File: config.mk
export PLATFORM = asap7
export DESIGN_NAME = vga_pattern_gen
export DESIGN_NICKNAME = d
export VERILOG_FILES = /design/src/rtl/vga_pkg.sv /design/src/rtl/key_edge_detect.sv /design/src/rtl/vga_pattern_gen.sv
export SDC_FILE = /design/constraint.sdc
export NUM_CORES = 1
export LEC_CHECK = 0
export ABC_AREA = 1
export CORE_ASPECT_RATIO = 2
export CORE_MARGIN = 0.75
export CORE_UTILIZATION = 44
export CORNER = TC
export CTS_CLUSTER_DIAMETER = 50
export DETAILED_ROUTE_END_ITERATION = 10
export DONT_BUFFER_PORTS = 1
export GPL_TIMING_DRIVEN = 0
export PLACE_DENSITY_LB_ADDON = 0.15
export REMOVE_ABC_BUFFERS = 1
export SYNTH_ARGS = -nofsm -noshare
export SYNTH_HDL_FRONTEND = slang
export SYNTH_SLANG_ARGS = --single-unit
export TNS_END_PERCENT = 10
File: constraint.sdc
# times in ps, capacitances in fF
create_clock -name i_clk -period 610 [get_ports i_clk]
set_input_delay 30.5 -clock i_clk [delete_from_list [all_inputs] [get_ports i_clk]]
set_output_delay 30.5 -clock i_clk [all_outputs]
set_load 2 [all_outputs]
File: src/rtl/vga_pkg.sv
// Shared types and helpers for the VGA test-pattern source.
package vga_pkg;

   typedef enum logic [2:0] {
      SOLID_R  = 3'd0,
      SOLID_G  = 3'd1,
      SOLID_B  = 3'd2,
      BARS     = 3'd3,
      CHECKER  = 3'd4,
      GRADIENT = 3'd5
   } mode_e;

   localparam int NUM_MODES = 6;

   function automatic mode_e next_mode(input mode_e m);
      return (int'(m) == NUM_MODES - 1) ? SOLID_R : mode_e'(m + 3'd1);
   endfunction

   function automatic mode_e prev_mode(input mode_e m);
      return (m == SOLID_R) ? mode_e'(3'(NUM_MODES - 1)) : mode_e'(m - 3'd1);
   endfunction

   // Bar 0 is white and bar 7 is black: each channel flag is the inverted index bit.
   function automatic logic [2:0] bar_rgb(input logic [2:0] bar);
      return ~bar;
   endfunction

endpackage

File: src/rtl/key_edge_detect.sv
// Two-flop synchroniser plus rising-edge detector for one raw push-button.
module key_edge_detect (
   input  logic i_clk,
   input  logic i_rst,
   input  logic i_key,
   output logic o_rise
);

   logic sync1;
   logic sync2;
   logic last;

   always_ff @(posedge i_clk or posedge i_rst) begin
      if (i_rst) begin
         sync1 <= 1'b0;
         sync2 <= 1'b0;
         last  <= 1'b0;
      end else begin
         sync1 <= i_key;
         sync2 <= sync1;
         last  <= sync2;
      end
   end

   assign o_rise = sync2 & ~last;

endmodule

File: src/rtl/vga_pattern_gen.sv
// VGA test-pattern source: one registered RGB pixel per controller request,
// with key-selected mode/invert that only take effect at frame boundaries.
module vga_pattern_gen
   import vga_pkg::*;
#(
   parameter int COLOR_W    = 8,
   parameter int H_ACTIVE   = 640,
   parameter int V_ACTIVE   = 480,
   parameter int LEVEL      = 250,
   parameter int CHECK_LOG2 = 5
) (
   input  logic                 i_clk,
   input  logic                 i_rst,
   input  logic [2:0]           i_key,
   input  logic                 i_request,
   input  logic                 i_frame_sync,
   output logic [3*COLOR_W-1:0] o_color,
   output logic                 o_valid,
   output logic [2:0]           o_mode
);

   localparam int XW    = (H_ACTIVE > 1) ? $clog2(H_ACTIVE) : 1;
   localparam int YW    = (V_ACTIVE > 1) ? $clog2(V_ACTIVE) : 1;
   localparam int BAR_W = H_ACTIVE / 8;
   localparam int BCW   = (BAR_W > 1) ? $clog2(BAR_W) : 1;

   localparam logic [COLOR_W-1:0] LVL  = COLOR_W'(LEVEL);
   localparam logic [COLOR_W-1:0] ZERO = '0;

   logic [2:0]           key_rise;
   logic [XW-1:0]        x;
   logic [YW-1:0]        y;
   logic [2:0]           bar;
   logic [BCW-1:0]       bar_cnt;
   logic                 x_last;
   logic                 y_last;
   logic                 boundary;
   mode_e                pend_mode;
   mode_e                pend_mode_nxt;
   mode_e                mode;
   logic                 pend_inv;
   logic                 pend_inv_nxt;
   logic                 inv;
   logic                 chk;
   logic [2:0]           rgb;
   logic [3*COLOR_W-1:0] pix;

   for (genvar k = 0; k < 3; k++) begin : g_key
      key_edge_detect u_key (
         .i_clk  (i_clk),
         .i_rst  (i_rst),
         .i_key  (i_key[k]),
         .o_rise (key_rise[k])
      );
   end

   assign x_last   = (x == XW'(H_ACTIVE - 1));
   assign y_last   = (y == YW'(V_ACTIVE - 1));
   assign boundary = i_frame_sync | (i_request & x_last & y_last);

   // Raster position plus a bar tracker that avoids dividing x by the bar width.
   always_ff @(posedge i_clk or posedge i_rst) begin
      if (i_rst) begin
         x       <= '0;
         y       <= '0;
         bar     <= '0;
         bar_cnt <= '0;
      end else if (i_frame_sync) begin
         x       <= '0;
         y       <= '0;
         bar     <= '0;
         bar_cnt <= '0;
      end else if (i_request) begin
         if (x_last) begin
            x       <= '0;
            y       <= y_last ? '0 : y + 1'b1;
            bar     <= '0;
            bar_cnt <= '0;
         end else begin
            x <= x + 1'b1;
            if (bar != 3'd7) begin
               if (bar_cnt == BCW'(BAR_W - 1)) begin
                  bar     <= bar + 3'd1;
                  bar_cnt <= '0;
               end else begin
                  bar_cnt <= bar_cnt + 1'b1;
               end
            end
         end
      end
   end

   // Simultaneous next and prev presses cancel out.
   always_comb begin
      pend_mode_nxt = pend_mode;
      pend_inv_nxt  = pend_inv ^ key_rise[2];
      if (key_rise[0] && !key_rise[1]) begin
         pend_mode_nxt = next_mode(pend_mode);
      end else if (key_rise[1] && !key_rise[0]) begin
         pend_mode_nxt = prev_mode(pend_mode);
      end
   end

   always_ff @(posedge i_clk or posedge i_rst) begin
      if (i_rst) begin
         pend_mode <= SOLID_R;
         pend_inv  <= 1'b0;
         mode      <= SOLID_R;
         inv       <= 1'b0;
      end else begin
         pend_mode <= pend_mode_nxt;
         pend_inv  <= pend_inv_nxt;
         if (boundary) begin
            mode <= pend_mode_nxt;
            inv  <= pend_inv_nxt;
         end
      end
   end

   assign chk = 1'((32'(x) ^ 32'(y)) >> CHECK_LOG2);
   assign rgb = bar_rgb(bar);

   always_comb begin
      pix = '0;
      case (mode)
         SOLID_R:  pix = {LVL, ZERO, ZERO};
         SOLID_G:  pix = {ZERO, LVL, ZERO};
         SOLID_B:  pix = {ZERO, ZERO, LVL};
         BARS:     pix = {{COLOR_W{rgb[2]}}, {COLOR_W{rgb[1]}}, {COLOR_W{rgb[0]}}};
         CHECKER:  pix = {3*COLOR_W{chk}};
         GRADIENT: pix = {COLOR_W'(x), COLOR_W'(y), LVL};
         default:  pix = '0;
      endcase
   end

   // Colour holds between requests so the controller can sample it late.
   always_ff @(posedge i_clk or posedge i_rst) begin
      if (i_rst) begin
         o_color <= '0;
         o_valid <= 1'b0;
      end else begin
         o_valid <= i_request;
         if (i_request) begin
            o_color <= inv ? ~pix : pix;
         end
      end
   end

   assign o_mode = mode;

endmodule
==> run summary <==
Achievable Freq: 2.77 GHz
Total GRT Usage: 7.51%
CTS tree: done
Status: complete, no violations
Worst Hold Class: in -> reg
Die width: 9.95 um
Drt wl/cell: 1.53 um
Worst Reg-to-Reg Cells: 4
TNS Setup: 0 ps
Fraction of synthesized cell area in xor and xnor cells: 4.60%
DP HPWL: 788 um
Slew Viols, Final: 0
Leading area contributor after synthesis: DFFASRHQNx1
# setup viols final: 0
Via density: 5.58
Antenna-violating nets left: 0
Ys Warns: 1
CP endpoint kind: flop
First-pass DRT Iterations: 4
Ranking of synthesized cells by area: DFFASRHQNx1 (39%), NAND2x1 (8.1%), OAI21x1 (7.4%)
Commonest cells post-synth: INVx1 (71), DFFASRHQNx1 (65), NAND2x1 (58), NOR2x1 (50), OAI21x1 (40)
Sequential cell area fraction in the yosys report: 39.3%
Area delta synth->final: 12.7%
Async set-reset flop share out of synthesis: 100%
Adder-Cell Fraction of Synth Area: 0%
Lkg Pwr: 42.4 nW
Slew margin rel.: 25.1%
WP data required: 653 ps
Simple-gate area share of the yosys netlist: 29.0%
Clock skew: 3.77 ps
Synth top area share: 39.3%
Core area: 141 sq um
CP Launch Type: flop
Worst skew pair latency: 62 ps
Crit-path cells: INVx1, AOI21x1, OAI21x1, NAND2x1
Layout cell share with drive strength beyond 1: 16.2%
Placed cell count: 625
Slowest stage delay, CP: 161 ps
Fin Hold WS: 7.86 ps
Hold Crit Depth: 3
VDD IR max: 1790 uV
Overall die area: 183 sq um
Worst-path clk slew: 21 ps
N_diodes: 0
Count of cell types in the netlist: 29
Compound-Gate Fraction of Synth Area: 18.4%
# DRC: 0
Main combinational cell family by area after synthesis: simple AND/OR/NAND/NOR gates
Synth Flop Type: DFFASRHQNx1
Nets: 537
Pwr dens: 6980 mW/mm^2
Yosys reg bits: 65
Final core occ: 50.2%
H-tree depth reported by CTS: 3
Tmin final: 361 ps
Rows: 62
Clock Tree Root: BUFx4
CTS sink cnt: 65
Initial core utilization: 44.5%
Port Buffer Count: 0
Most frequent cell after synthesis: INVx1
Actual slew at the worst max-slew pin: 240 ps
Kind of critical path: reg -> reg
# Post-CTS Setup Buffers: 0
Largest net degree at the start of global routing: 29
Critical path peak fanout: 22
Vias: 3663
CTS max path bufs: 2
Total power: 0.494 mW
Netlist Area Pre-Place: 62.8 sq um
Remaining Overflow, GRT: 0
Unrepaired setup endpoints after global routing: no
Tcrit/Tclk final: 59.2%
Slowest-stage cell, CP: DFFASRHQNx1
DRT Wirelength: 1010 um
First-pass GRT wire length: 1760 um
Iter 0 DRT Violations: 38
Die height: 18.4 um
IO Pins: 35
Placer Congestion: 0.557
Crit path DAT: 404 ps
Total of max-cap violations: 0
Syn Inst Count: 455
CTS Buf Count: 9
R2R Setup Slk: 249 ps
Final Hold Violating Endpoints: 0
Non-filler cells in the finished layout: 656
Number of global-route vias before repair: 3793
Mean post-synth cell area: 0.138 sq um
-- stage by stage --
step | area [sq um] | setup slack (ps)
after floorplan | 63.6 | 257
after global placement | 67.2 | 226
after detailed placement | 68.0 | 237
after CTS | 70.8 | 242
after global routing | 70.8 | 229
final | 70.8 | 249
-- cell usage in the layout (no fill, tap or decap) --
cell type,instances
AOI22x1,1
BUFx10,2
DFFASRHQNx1,65
OA21x2,8
NAND2x1,58
BUFx2,20
NOR2x1,50
AOI211x1,1
NOR3x1,20
OR4x1,1
INVx3,2
AND3x1,6
AND2x2,6
NAND3x1,14
AOI21x1,36
OAI21x1,40
INVx1,70
NAND2x2,8
BUFx4,9
BUFx16f,1
NAND3x2,1
XOR2x2,17
OA211x2,1
OR3x1,3
TIEHIx1,65
BUFx12f,1
NOR2x2,3
XNOR2x2,1
BUFx8,1
INVx2,5
AO21x1,16
-- state kept, by name (all words and copies together) (netlist names) --
signal and count:
o_valid 1, g_key.u_key.sync2 3, x 10, o_color 18, pend_mode 3, bar_cnt 7, g_key.u_key.sync1 3, bar 3
o_mode 3, inv 1, y 9, pend_inv 1, g_key.u_key.last 3
-- logic make-up (layout without fill, tap and decap cells) --
group | Yosys count | after routing
compound gates | 103 | 103
simple gates | 170 | 170
other cells | 1 | 65
xor+xnor | 18 | 18
buf+inv | 98 | 111
flops | 65 | 65
-- path summary, 6_finish.rpt --
kind                                       from                    to
max                                         inv           o_color[23]
min                                i_frame_sync                  y[5]
max reg2reg                                 inv           o_color[23]
min reg2reg                g_key[1].u_key.sync1  g_key[1].u_key.sync2
max in group asynchronous                 i_rst                  x[3]
min in group asynchronous                 i_rst                  y[6]
-- routing by layer --
metal	GRT usage, %	wire [um]
M2	13.7	322
M3	17.7	606
M4	1.94	46
M5	2.77	31
M6	0	0
M7	0	0
-- worst max-delay path: cells and delay by family, from the launching register on --
kind                   cells  cell delay [ps]
buffers and inverters      1              112
flip-flops                 1              161
AO/OA/AOI/OAI              2               51
AND/OR/NAND/NOR            1               15
-- cell type report --
type	instances	area (sq um)
fillers	744	70.3
multi-input cells	291	32.6
flip-flops and latches	65	24.6
well taps	124	3.62
inverters	77	3.50
tie cells	65	2.84
repair buffers	21	2.10
clock buffers	13	1.44
-- power breakdown --
part | switching [mW] | internal (mW)
Combinational | 0.146 | 0.0933
Clock | 0.0415 | 0.0420
Sequential | 0.0281 | 0.143
Total | 0.215 | 0.278
-- repair_timing --
action                                  4_1_cts  5_1_grt
hold buffers                                 18        0
gates resized for setup                       0        0
endpoints found under the hold margin        44        0
endpoints found under the setup margin        0        0
No activity file was read; power rests on OpenSTA's default activity.
